**config.mk**
```make
export PLATFORM = asap7
export DESIGN_NAME = pipe5_sub_flat
export DESIGN_NICKNAME = d
export VERILOG_FILES = /design/src/rtl/pipe_pkg.sv /design/src/rtl/pipe5_sub_if.sv /design/src/rtl/pipe_stage_reg.sv /design/src/rtl/pipe5_sub.sv /design/src/flat_wrapper.sv
export SDC_FILE = /design/constraint.sdc
export NUM_CORES = 1
export LEC_CHECK = 0
export BUFFER_PORTS_ARGS = -buffer_cell BUFx2_ASAP7_75t_R
export CELL_PAD_IN_SITES_DETAIL_PLACEMENT = 2
export CELL_PAD_IN_SITES_GLOBAL_PLACEMENT = 2
export CORE_MARGIN = 1
export CORE_UTILIZATION = 42
export CORNER = TC
export CTS_CLUSTER_DIAMETER = 15
export CTS_CLUSTER_SIZE = 20
export DETAILED_ROUTE_END_ITERATION = 8
export PLACE_DENSITY = 0.82
export SYNTH_ARGS = -nofsm -noshare
export SYNTH_HDL_FRONTEND = slang
export SYNTH_HIERARCHICAL = 1
export SYNTH_MINIMUM_KEEP_SIZE = 0
export SYNTH_SLANG_ARGS = --single-unit
```
**constraint.sdc**
```tcl
# times in ps, capacitances in fF
create_clock -name clk -period 390 [get_ports clk]
set_input_delay 78 -clock clk [delete_from_list [all_inputs] [get_ports clk]]
set_output_delay 78 -clock clk [all_outputs]
set_load 1 [all_outputs]
```
**src/rtl/pipe_pkg.sv**
```systemverilog
// rtl/pipe_pkg.sv - shared constants and stage record for the pipelined subtractor
// Contents:
//   PIPE_STAGES  number of register slices between input and output
//   PIPE_WIDTH   operand width the stage record is sized for
//   occ_width()  bits needed to count 0..PIPE_STAGES valid stages
//   stage_t      per-stage record: valid, sum, a, d, err
package pipe_pkg;

    localparam int PIPE_STAGES = 5;
    localparam int PIPE_WIDTH  = 8;

    function automatic int occ_width();
        return $clog2(PIPE_STAGES + 1);
    endfunction

    localparam int OCC_W = occ_width();

    // Every slice carries the full record so a stage only overrides the
    // fields it computes; the recovered operand b is d[PIPE_WIDTH-1:0].
    typedef struct packed {
        logic                  valid;
        logic [PIPE_WIDTH:0]   sum;
        logic [PIPE_WIDTH-1:0] a;
        logic [PIPE_WIDTH+1:0] d;
        logic                  err;
    } stage_t;

endpackage

```
**src/rtl/pipe5_sub_if.sv**
```systemverilog
// rtl/pipe5_sub_if.sv - input/output handshake bundle of pipe5_sub
// Signals:
//   in_valid/in_ready/sum_in/a_in      input beat handshake and payload
//   out_valid/out_ready/b_out/err_out  result handshake and payload
//   occupancy                          number of valid stages
// Modports: slave (the pipeline), master (the producer/consumer side)
interface pipe5_sub_if
    import pipe_pkg::*;
#(
    parameter int WIDTH = PIPE_WIDTH
) ();

    logic             in_valid;
    logic             in_ready;
    logic [WIDTH:0]   sum_in;
    logic [WIDTH-1:0] a_in;
    logic             out_valid;
    logic             out_ready;
    logic [WIDTH-1:0] b_out;
    logic             err_out;
    logic [OCC_W-1:0] occupancy;

    modport slave (
        input  in_valid, sum_in, a_in, out_ready,
        output in_ready, out_valid, b_out, err_out, occupancy
    );

    modport master (
        output in_valid, sum_in, a_in, out_ready,
        input  in_ready, out_valid, b_out, err_out, occupancy
    );

endinterface

```
**src/rtl/pipe_stage_reg.sv**
```systemverilog
// rtl/pipe_stage_reg.sv - one enable-gated pipeline slice with async reset
// Ports:
//   clk  clock, rising edge
//   rst  asynchronous active-high reset, clears valid and payload
//   en   load d when 1, hold when 0
//   d    next stage record
//   q    registered stage record
module pipe_stage_reg
    import pipe_pkg::*;
#(
    parameter type T = stage_t
) (
    input  logic clk,
    input  logic rst,
    input  logic en,
    input  T     d,
    output T     q
);

    always_ff @(posedge clk or posedge rst) begin
        if (rst) begin
            q <= '0;
        end else if (en) begin
            q <= d;
        end
    end

endmodule

```
**src/rtl/pipe5_sub.sv**
```systemverilog
// rtl/pipe5_sub.sv - five-stage pipelined b = sum - a with valid/ready flow control
// Ports:
//   clk  clock, rising edge
//   rst  asynchronous active-high reset
//   bus  pipe5_sub_if.slave: in_valid/in_ready/sum_in/a_in in,
//        out_valid/out_ready/b_out/err_out out, occupancy
// Stages: 1 capture, 2 pass, 3 subtract, 4 range check, 5 output register.
module pipe5_sub
    import pipe_pkg::*;
#(
    // stage_t is sized by PIPE_WIDTH, so WIDTH must stay equal to it
    parameter int WIDTH = PIPE_WIDTH
) (
    input  logic        clk,
    input  logic        rst,
    pipe5_sub_if.slave  bus
);

    stage_t           st_d [1:PIPE_STAGES];
    stage_t           st_q [1:PIPE_STAGES];
    logic             adv;
    logic             take_in;
    logic             take_out;
    logic [OCC_W-1:0] occ_q;

    // The whole pipe moves as one; it only stalls when the output slice
    // holds a beat the consumer is not taking. Bubbles are not collapsed.
    assign adv      = !st_q[PIPE_STAGES].valid || bus.out_ready;
    assign take_in  = bus.in_valid && adv;
    assign take_out = st_q[PIPE_STAGES].valid && bus.out_ready;

    always_comb begin
        st_d[1]       = '0;
        st_d[1].valid = bus.in_valid;
        st_d[1].sum   = bus.sum_in;
        st_d[1].a     = bus.a_in;

        st_d[2] = st_q[1];

        // Two extra bits: bit WIDTH+1 is the borrow (sum < a), bit WIDTH
        // means the difference does not fit in WIDTH bits.
        st_d[3]   = st_q[2];
        st_d[3].d = {1'b0, st_q[2].sum} - {2'b00, st_q[2].a};

        st_d[4]     = st_q[3];
        st_d[4].err = st_q[3].d[WIDTH+1] | st_q[3].d[WIDTH];

        st_d[5] = st_q[4];
    end

    for (genvar i = 1; i <= PIPE_STAGES; i++) begin : g_stage
        pipe_stage_reg #(
            .T (stage_t)
        ) u_reg (
            .clk (clk),
            .rst (rst),
            .en  (adv),
            .d   (st_d[i]),
            .q   (st_q[i])
        );
    end

    // Tracks the popcount of stage valid bits without summing them.
    always_ff @(posedge clk or posedge rst) begin
        if (rst) begin
            occ_q <= '0;
        end else if (take_in && !take_out) begin
            occ_q <= occ_q + OCC_W'(1);
        end else if (!take_in && take_out) begin
            occ_q <= occ_q - OCC_W'(1);
        end
    end

    assign bus.in_ready  = adv;
    assign bus.out_valid = st_q[PIPE_STAGES].valid;
    assign bus.b_out     = st_q[PIPE_STAGES].d[WIDTH-1:0];
    assign bus.err_out   = st_q[PIPE_STAGES].err;
    assign bus.occupancy = occ_q;

    // Operands and the range bits are no longer needed once the result is in
    // the output slice.
    logic unused_tail;
    assign unused_tail = ^{st_q[PIPE_STAGES].sum, st_q[PIPE_STAGES].a,
                           st_q[PIPE_STAGES].d[WIDTH+1:WIDTH]};

endmodule

```
**src/flat_wrapper.sv**
```systemverilog
// flat-port wrapper written by rule: the top's interface ports become plain ports
module pipe5_sub_flat import pipe_pkg::*;
#(
                                                                     
    parameter int WIDTH = PIPE_WIDTH
)
  (clk, rst, bus_in_valid, bus_sum_in, bus_a_in, bus_out_ready, bus_in_ready, bus_out_valid, bus_b_out, bus_err_out, bus_occupancy);
  pipe5_sub_if #(.WIDTH(WIDTH)) bus_i ();
  input  logic clk;
  input  logic rst;
  input wire logic [$bits(bus_i.in_valid)-1:0] bus_in_valid;
  input wire logic [$bits(bus_i.sum_in)-1:0] bus_sum_in;
  input wire logic [$bits(bus_i.a_in)-1:0] bus_a_in;
  input wire logic [$bits(bus_i.out_ready)-1:0] bus_out_ready;
  output wire logic [$bits(bus_i.in_ready)-1:0] bus_in_ready;
  output wire logic [$bits(bus_i.out_valid)-1:0] bus_out_valid;
  output wire logic [$bits(bus_i.b_out)-1:0] bus_b_out;
  output wire logic [$bits(bus_i.err_out)-1:0] bus_err_out;
  output wire logic [$bits(bus_i.occupancy)-1:0] bus_occupancy;
  assign bus_i.in_valid = bus_in_valid;
  assign bus_i.sum_in = bus_sum_in;
  assign bus_i.a_in = bus_a_in;
  assign bus_i.out_ready = bus_out_ready;
  assign bus_in_ready = bus_i.in_ready;
  assign bus_out_valid = bus_i.out_valid;
  assign bus_b_out = bus_i.b_out;
  assign bus_err_out = bus_i.err_out;
  assign bus_occupancy = bus_i.occupancy;
  pipe5_sub #(.WIDTH(WIDTH)) u_core (.clk(clk), .rst(rst), .bus(bus_i));
endmodule
```
==> summary.md, run 1 <==
| Metric | Value |
|---|---|
| Die X | `roughly 14 microns` |
| Crit-path slowest cell | `DFFASRHQNx1` |
| Vias | `between 3,000 and 4,000` |
| Initial Util | `0.432` |
| Drt total wl | `a little over 900 microns` |
| Detailed Routing Iterations Pass 1 | `3` |
| Unrepaired setup endpoints after global routing | `no` |
| CTS clk-pin slew, worst paths | `roughly 21 ps` |
| CP Max Fanout | `3` |
| Maxcap violations | `0` |
| Final hold violations | `0` |
| Overall Power | `around 1200 uW` |
| Area grow syn2layout | `10.1%` |
| Fmax | `2950 MHz` |
| Die area | `roughly 190 sq um` |
| CTS root buffer | `BUFx4` |
| DR iter-0 viols | `41` |
| Placed wire-length estimate | `around 720 microns` |
| H-tree depth | `3` |
| M2 WL | `364 microns` |
| CP top delay family | `compound AO/OA/AOI/OAI gates` |
| Finish-stage setup viols | `0` |
| Post-Syn Instances | `between 400 and 500` |
| Drt drc | `0` |
| Setup TNS Final | `0 ps` |
| Buf/Inv on CP | `3` |
| Min Tclk post-route | `339 ps` |
| Post-CTS Hold Buffers | `0` |
| Pins over their slew limit | `0` |
| Max clock buf depth | `2` |
| Required time worst endpoint | `about 450 ps` |
| Post-route cell area | `approximately 65 sq um` |
| Diodes inserted | `0` |
| Least-Margin Pin Slew | `between 150 and 200 ps` |
| Worst setup SP type | `flip-flop` |
| Die height | `roughly 14 microns` |
| Clock sinks | `70` |
| Yosys warning count | `38` |
| VDD IR-drop max | `about 4300 uV` |
| Antenna-violating nets left | `0` |
| Critical path's most frequent cell | `INVx1` |
| Average wire per standard cell | `approximately 1.4 microns` |
| Layout Nets | `579` |
| CORE AREA | `around 140 sq um` |
| Fillers | `approximately 950` |
| Total gr overflow | `0` |
| Pin count of the biggest net entering global routing | `56` |
| Crit path kind | `flip-flop to flip-flop` |
| Static Leak | `a little under 0.04 uW` |
| Post-CTS setup buffer count | `0` |
| Worst path arrival time | `396 ps` |
| Cts repair resizes | `0` |
| Cell Pwr Density | `between 15,000 and 20,000 nW/um^2` |
| Port bufs | `34` |
| CTS tree | `built` |
| Hold/Removal Path Class | `input pin to asynchronous set/reset pin` |
| Total global-route track usage | `0.0630` |
| Vias per cell | `approximately 5.3` |
| Highest Signal Layer | `M5` |
| Slew margin rel. | `0.480` |
| Layout cell share with drive strength beyond 1 | `0.279` |
| TritonCTS Buffers | `9` |
| Number of global-route vias before repair | `around 3,600` |
| Mapped cell area | `~60 sq um` |
| Syn avg cell area | `around 0.13 sq um` |
| Final Skew | `approximately 4.3 ps` |
| Row Count | `between 40 and 50` |
| Final Cycle Share | `0.869` |
| CP Cell Sequence | `INVx1 > INVx1 > AND2x2 > FAx1 > MAJx2 > OA211x2 > OR4x1 > OA211x2 > INVx1 > NAND2x1 > OA21x2` |
| DR WL M4 | `30 microns` |
| First-pass GRT wire length | `about 1600 microns` |
| Worst skew pair latency | `about 63 ps` |
| Post-DP Area | `between 60 and 70 sq um` |
| M3 routed WL | `~480 microns` |
| Critical Path Max Stage Delay | `between 50 and 60 ps` |
| Routability cong. | `0.524` |
| Element type at the critical path end | `flip-flop` |
| Status | `finished, final reports clean` |
| Top Ports | `35` |
| Area of the multi-input gates | `around 22 sq um` |
| Sequential Area | `about 27 sq um` |
-- state kept, by name (all words and copies together) (netlist names) --
register                flops
u_core/bus.occupancy        3
u_core/g_stage.u_reg/q     67
-- worst register-to-register path: stages, from the launching register on --
cell and delay (ps):
DFFASRHQNx1 58, INVx1 17, INVx1 19, AND2x2 25, FAx1 25, MAJx2 37
OA211x2 39, OR4x1 37, OA211x2 36, INVx1 11, NAND2x1 9, OA21x2 19
-- final timing paths --
| check | from | to | slack [ps] | cells after the start |
|---|---|---|---|---|
| max in group asynchronous | rst | u_core/g_stage[1].u_reg/q[13]$_DFFE_PP0P_ | 291 | 2 |
| worst max-delay path | u_core/g_stage[2].u_reg/q[19]$_DFFE_PP0P_ | u_core/g_stage[3].u_reg/q[9]$_DFFE_PP0P_ | 51 | 11 |
| worst min register to register | u_core/g_stage[5].u_reg/q[1]$_DFFE_PP0P_ | u_core/g_stage[5].u_reg/q[1]$_DFFE_PP0P_ | 71 | 2 |
| worst min-delay path | rst | u_core/bus.occupancy[1]$_DFFE_PP0P_ | 24 | 2 |
| min in group clk | bus_a_in[4] | u_core/g_stage[1].u_reg/q[15]$_DFFE_PP0P_ | 43 | 4 |
| worst max register to register | u_core/g_stage[2].u_reg/q[19]$_DFFE_PP0P_ | u_core/g_stage[3].u_reg/q[9]$_DFFE_PP0P_ | 51 | 11 |
-- stage by stage --
stage | worst slack, ps | hold slack, ps | utilization | std cells
5_1_grt | 39.4 | 19.4 | 0.475 | 645
3_5_place_dp | 52.6 | 71.7 | 0.465 | 631
3_3_place_gp | 67.0 | 71.6 | 0.465 | 631
4_1_cts | 49.9 | 21.7 | 0.475 | 645
6_report | 51.1 | 23.5 | 0.475 | 645
2_1_floorplan | 75.0 | 63.5 | - | 532
-- layout by cell type (no fill, tap or decap) --
| cell | instances |
|---|---|
| BUFx4 | 9 |
| OA21x2 | 70 |
| OR3x1 | 1 |
| AND2x2 | 7 |
| BUFx2 | 36 |
| AO32x1 | 1 |
| AOI211x1 | 2 |
| INVx1 | 161 |
| DFFASRHQNx1 | 70 |
| XNOR2x1 | 2 |
| AND3x1 | 5 |
| NAND2x1 | 74 |
| OR4x1 | 1 |
| AO31x2 | 3 |
| OR2x2 | 4 |
| OA211x2 | 2 |
| AO21x1 | 7 |
| NOR2x1 | 4 |
| AO22x1 | 1 |
| XNOR2x2 | 7 |
| NOR3x1 | 1 |
| BUFx6f | 1 |
| INVx3 | 1 |
| AOI221x1 | 1 |
| AO211x2 | 1 |
| FAx1 | 2 |
| TIEHIx1 | 70 |
| XOR2x2 | 5 |
| BUFx3 | 2 |
| BUFx8 | 2 |
| BUFx10 | 1 |
| MAJx2 | 5 |
-- final cells by class --
class,instances,share of cell area
flip-flops and latches,70,0.407
repair buffers,38,0.0460
tie cells,70,0.0469
inverters,161,0.108
clock inverters,1,0.00112
well taps,86,0.0384
multi-input cells,206,0.331
clock buffers,13,0.0217
-- metal layers --
metal  GRT usage  vias up
M1             -     1428
M2         0.124     1874
M3         0.135       63
M4        0.0197       31
M5        0.0293        0
M6             0        0
M7             0        -
-- power by group --
part | internal, uW | leakage (uW) | switching [uW]
sequential | 348 | 0.0131 | 27.8
combinational | 317 | 0.0243 | 325
clock | 64.4 | 0.00176 | 69.0
total | 730 | 0.0392 | 422
Power figures use the tool's default switching activity.
==> run 2, diff against run 1 <==
--- a/constraint.sdc
+++ b/constraint.sdc
@@ -4,2 +4,2 @@
 set_output_delay 78 -clock clk [all_outputs]
-set_load 1 [all_outputs]
+set_load 10 [all_outputs]
==> summary.md, run 2 (same netlist as run 1, synthesis figures left out) <==
| Metric | Value |
|---|---|
| Most flop-heavy register | `u_core/g_stage.u_reg/q` |
| Drt total wl | `approximately 900 microns` |
| Most frequent cells in the layout | `INVx1 (161), NAND2x1 (74), OA21x2 (70), DFFASRHQNx1 (70), TIEHIx1 (70)` |
| Total global-route track usage | `0.0654` |
| Final Skew | `4.16 ps` |
| Cts repair resizes | `0` |
| M2 WL | `roughly 360 microns` |
| Fmax | `roughly 2800 MHz` |
| Largest register FFs | `67` |
| Top Ports | `35` |
| Worst r2r dst | `u_core/g_stage[3].u_reg/q[9]$_DFFE_PP0P_` |
| Area grow syn2layout | `10.2%` |
| Overall Power | `1230 uW` |
| Power share of the combinational group | `0.581` |
| Finish-stage setup viols | `0` |
| M3 routed WL | `497 microns` |
| Hold/Removal Path Class | `input pin to asynchronous set/reset pin` |
| Worst skew pair latency | `about 63 ps` |
| VDD IR-drop max | `roughly 5300 uV` |
| Worst path arrival time | `280 ps` |
| Unrepaired setup endpoints after global routing | `no` |
| Least-Margin Pin Slew | `approximately 170 ps` |
| Min Tclk post-route | `about 360 ps` |
| Crit path from | `u_core/g_stage[5].u_reg/q[28]$_DFFE_PP0P_` |
| H-tree depth | `3` |
| CP Cell Sequence | `INVx1 > INVx1 > OR2x2 > BUFx2` |
| Layout Nets | `577` |
| Required time worst endpoint | `slightly above 300 ps` |
| Pins over their slew limit | `0` |
| CORE AREA | `137 sq um` |
| Final Cycle Share | `0.919` |
| DR iter-0 viols | `74` |
| CP Max Fanout | `18` |
| Critical R2R Launch | `u_core/g_stage[2].u_reg/q[19]$_DFFE_PP0P_` |
| CTS clk-pin slew, worst paths | `between 20 and 25 ps` |
| Pint | `between 700 and 800 uW` |
| Post-CTS Hold Buffers | `0` |
| NetSw | `~490 uW` |
| Crit path kind | `flip-flop to output port` |
| Highest Signal Layer | `M5` |
| Sequential share of power | `0.306` |
| Die height | `between 10 and 15 microns` |
| Clock sinks | `70` |
| Average wire per standard cell | `approximately 1.4 microns` |
| CTS root buffer | `BUFx4` |
| Worst setup SP type | `flip-flop` |
| Reg2reg path depth | `11` |
| Layout cell share with drive strength beyond 1 | `0.275` |
| Routability cong. | `~0.51` |
| R2R setup slack | `roughly 56 ps` |
| TritonCTS Buffers | `9` |
| Critical path's most frequent cell | `INVx1` |
| Vias | `around 3,500` |
| Die area | `just under 200 sq um` |
| Post-CTS setup buffer count | `0` |
| Static Leak | `0.0395 uW` |
| Diodes inserted | `0` |
| Commonest non-fill, non-tap cell in the layout | `INVx1` |
| Clk pwr share | `0.112` |
| Final hold violations | `0` |
| Port bufs | `34` |
| Vias per cell | `5.38` |
| Maxcap violations | `0` |
| Max clock buf depth | `2` |
| Placed wire-length estimate | `713 microns` |
| Cell Pwr Density | `approximately 19,000 nW/um^2` |
| Worst setup path end | `bus_in_ready` |
| Row Count | `between 40 and 50` |
| Pin count of the biggest net entering global routing | `79` |
| DR WL M4 | `approximately 34 microns` |
| Sw Share | `0.400` |
| Slew margin rel. | `0.470` |
| Critical Path Max Stage Delay | `a little under 60 ps` |
| CTS tree | `built` |
| First-pass GRT wire length | `~1600 microns` |
| Element type at the critical path end | `output port` |
| Status | `finished, final reports clean` |
| Initial Util | `0.432` |
| Crit-path slowest cell | `DFFASRHQNx1` |
| Final core utilization | `0.476` |
| Die X | `around 14 microns` |
| Detailed Routing Iterations Pass 1 | `3` |
| Drt drc | `0` |
| Setup TNS Final | `0 ps` |
| Number of global-route vias before repair | `~3,800` |
| Antenna-violating nets left | `0` |
| Total gr overflow | `0` |
run 2: worst max-delay path: cells and delay by family (launching register included):
kind | cells | cell delay, ps
flops | 1 | 58
buf+inv | 3 | 98
simple gates | 1 | 55
run 2: per-stage QoR:
step	hold WS, ps	area, sq um	worst slack (ps)	cells
after CTS	20.4	65.4	30.2	642
final	23.2	65.4	31.8	642
after global routing	20.8	65.4	18.7	642
after detailed placement	71.7	63.8	59.7	629
after floorplan	63.5	62.1	69.9	532
after global placement	71.7	63.8	67.1	629
run 2: power by group through the flow:
| stage | logic [uW] | clock network (uW) | registers [uW] |
|---|---|---|---|
| finish | 714 | 138 | 376 |
| detailed placement | 719 | 0 | 384 |
| global route | 756 | 147 | 380 |
| CTS | 722 | 142 | 377 |
| global placement | 702 | 0 | 381 |
| floorplan | 687 | 0 | 379 |
run 2: worst min path at each step:
| stage | start | end | depth (start not counted) |
|---|---|---|---|
| after floorplan | rst | u_core/bus.occupancy[0]$_DFFE_PP0P_ | 1 |
| after global placement | u_core/g_stage[2].u_reg/q[20]$_DFFE_PP0P_ | u_core/g_stage[2].u_reg/q[20]$_DFFE_PP0P_ | 2 |
| after detailed placement | u_core/g_stage[5].u_reg/q[5]$_DFFE_PP0P_ | u_core/g_stage[5].u_reg/q[5]$_DFFE_PP0P_ | 2 |
| after CTS | rst | u_core/bus.occupancy[0]$_DFFE_PP0P_ | 2 |
| after global routing | rst | u_core/bus.occupancy[0]$_DFFE_PP0P_ | 2 |
| final | rst | u_core/bus.occupancy[0]$_DFFE_PP0P_ | 2 |
run 2: metal layers:
metal / track usage / vias to the layer above
M6: 0 / 0
M2: 0.128 / 1944
M7: 0 / -
M3: 0.141 / 60
M4: 0.0205 / 28
M5: 0.0302 / 0
M1: - / 1421
run 2: cell type report:
| cell class | count | area, sq um |
|---|---|---|
| clock buffers | 12 | 1.44 |
| clock inverters | 1 | 0.0729 |
| fillers | 992 | 71.9 |
| inverters | 161 | 7.04 |
| multi-input cells | 206 | 21.6 |
| flip-flops and latches | 70 | 26.5 |
| well taps | 86 | 2.51 |
| tie cells | 70 | 3.06 |
| repair buffers | 36 | 3.06 |
==> run 3, diff against run 2 <==
CTS_CLUSTER_SIZE = unset   (was 20)
REMOVE_ABC_BUFFERS = 1   (was unset)
==> summary.md, run 3 (same netlist as run 1, synthesis figures left out) <==
| Metric | Value |
|---|---|
| Worst r2r dst | `u_core/g_stage[3].u_reg/q[9]$_DFFE_PP0P_` |
| Maxcap violations | `0` |
| Critical path's most frequent cell | `INVx1` |
| Reg2reg path depth | `11` |
| Layout cell share with drive strength beyond 1 | `0.278` |
| DP Worst Slack | `57.1 ps` |
| Cts repair resizes | `0` |
| Average wire per standard cell | `about 1.3 microns` |
| CP top delay family | `compound AO/OA/AOI/OAI gates` |
| Post-CTS setup buffer count | `0` |
| Post-CTS Hold Buffers | `0` |
| Crit-path slowest cell | `DFFASRHQNx1` |
| Post-DP Area | `approximately 64 sq um` |
| Fmax | `3000 MHz` |
| Most flop-heavy register | `u_core/g_stage.u_reg/q` |
| Die height | `roughly 14 microns` |
| VDD IR-drop max | `4430 uV` |
| Least-Margin Pin Slew | `168 ps` |
| Crit path kind | `flip-flop to flip-flop` |
| Vias per cell | `between 5 and 6` |
| Crit path from | `u_core/g_stage[2].u_reg/q[19]$_DFFE_PP0P_` |
| Total gr overflow | `0` |
| Clock sinks | `70` |
| Die area | `approximately 190 sq um` |
| Non-filler cells, final | `644` |
| Top Ports | `35` |
| CTS tree | `built` |
| Antenna-violating nets left | `0` |
| Element type at the critical path end | `flip-flop` |
| Final Skew | `between 3 and 4 ps` |
| Buf/Inv on CP | `3` |
| Largest register FFs | `67` |
| Static Leak | `between 0.03 and 0.04 uW` |
| Total global-route track usage | `0.0602` |
| Required time worst endpoint | `approximately 450 ps` |
| H-tree depth | `3` |
| Setup TNS Final | `0 ps` |
| Detailed Routing Iterations Pass 1 | `3` |
| Slew margin rel. | `0.474` |
| Pin count of the biggest net entering global routing | `41` |
| Placed cell count | `631` |
| CORE AREA | `roughly 140 sq um` |
| Final hold violations | `0` |
| Routability cong. | `approximately 0.52` |
| Post-route cell area | `~65 sq um` |
| Worst path arrival time | `around 400 ps` |
| Drt drc | `0` |
| Layout Nets | `579` |
| Finish-stage setup viols | `0` |
| CP Cell Sequence | `INVx1 > INVx1 > AND2x2 > FAx1 > MAJx2 > OA211x2 > OR4x1 > OA211x2 > INVx1 > NAND2x1 > OA21x2` |
| Port bufs | `34` |
| Worst setup SP type | `flip-flop` |
| Commonest non-fill, non-tap cell in the layout | `INVx1` |
| Critical R2R Launch | `u_core/g_stage[2].u_reg/q[19]$_DFFE_PP0P_` |
| First-pass GRT wire length | `1510 microns` |
| Hold/Removal Path Class | `input pin to asynchronous set/reset pin` |
| TritonCTS Buffers | `9` |
| Diodes inserted | `0` |
| Number of global-route vias before repair | `about 3,500` |
| Fillers | `969` |
| Sequential Area | `between 20 and 30 sq um` |
| Row Count | `43` |
| Die X | `13.9 microns` |
| Placed wire-length estimate | `between 600 and 700 microns` |
| Crit path depth | `11` |
| R2R setup slack | `between 50 and 60 ps` |
| Area grow syn2layout | `10.1%` |
| CP Max Fanout | `3` |
| Final worst slack | `about 56 ps` |
| Pins over their slew limit | `0` |
| Area of the multi-input gates | `21.6 sq um` |
| Status | `finished, final reports clean` |
| Vias | `roughly 3,300` |
| Cell Pwr Density | `about 19,000 nW/um^2` |
| CTS clk-pin slew, worst paths | `21 ps` |
| Max clock buf depth | `2` |
| CTS root buffer | `BUFx4` |
| Drt total wl | `854 microns` |
| Most frequent cells in the layout | `INVx1 (161), NAND2x1 (74), OA21x2 (70), DFFASRHQNx1 (70), TIEHIx1 (70)` |
| Critical Path Max Stage Delay | `56 ps` |
| Final Cycle Share | `0.856` |
| Hold_ws | `around 24 ps` |
| Worst skew pair latency | `around 62 ps` |
| DR iter-0 viols | `41` |
| Unrepaired setup endpoints after global routing | `no` |
| Min Tclk post-route | `between 300 and 400 ps` |
| Worst setup path end | `u_core/g_stage[3].u_reg/q[9]$_DFFE_PP0P_` |
| Initial Util | `0.432` |
[run 3: cell count changes in the layout (fill, tap and decap cells not counted)]
cell    before  now
INVx3        1    0
BUFx6f       1    0
BUFx24       1    0
BUFx8        3    2
BUFx3        0    4
BUFx10       0    2
[run 3: through the flow]
step	util	power, uW
2_1_floorplan	-	1020
3_3_place_gp	0.463	1080
3_5_place_dp	0.463	1090
4_1_cts	0.476	1240
5_1_grt	0.476	1290
6_report	0.476	1230
[run 3: report_power, final]
part,internal (uW),total [uW],switching (uW)
logic,315,703,388
registers,348,376,27.2
clock network,79.8,149,69.3
total,744,1230,484
[run 3: worst reg2reg max path: cells and delay by family (launching register included)]
family          cells  stage delay, ps
buf+inv             3              46
simple gates        3              70
flops               1              56
fa+ha+maj           2              62
compound gates      3              95
[run 3: per-layer routing]
metal  track usage  share of wire  wire length [microns]  vias to the layer above
M1               -              -                      -                     1426
M3           0.127           0.52                    440                       67
M6               0              0                      0                        0
M5          0.0270          0.034                     29                        0
M7               0              0                      0                        -
M2           0.121           0.41                    351                     1826
M4          0.0201          0.037                     32                       27
[run 3: how the worst min path moves through the flow]
stage	start	endpoint	slack, ps
floorplan	rst	u_core/bus.occupancy[0]$_DFFE_PP0P_	64
global route	rst	u_core/bus.occupancy[0]$_DFFE_PP0P_	20
CTS	rst	u_core/bus.occupancy[0]$_DFFE_PP0P_	21
detailed placement	u_core/g_stage[5].u_reg/q[0]$_DFFE_PP0P_	u_core/g_stage[5].u_reg/q[0]$_DFFE_PP0P_	72
finish	rst	u_core/bus.occupancy[0]$_DFFE_PP0P_	24
global placement	u_core/g_stage[5].u_reg/q[8]$_DFFE_PP0P_	u_core/g_stage[5].u_reg/q[8]$_DFFE_PP0P_	72
[run 3: area by class of cell]
class                           instances  area share
Sequential cell                        70       0.406
Multi-Input combinational cell        206       0.331
Inverter                              161       0.108
Tie cell                               70      0.0469
Timing Repair Buffer                   38      0.0433
Tap cell                               86      0.0384
Clock buffer                           13      0.0257
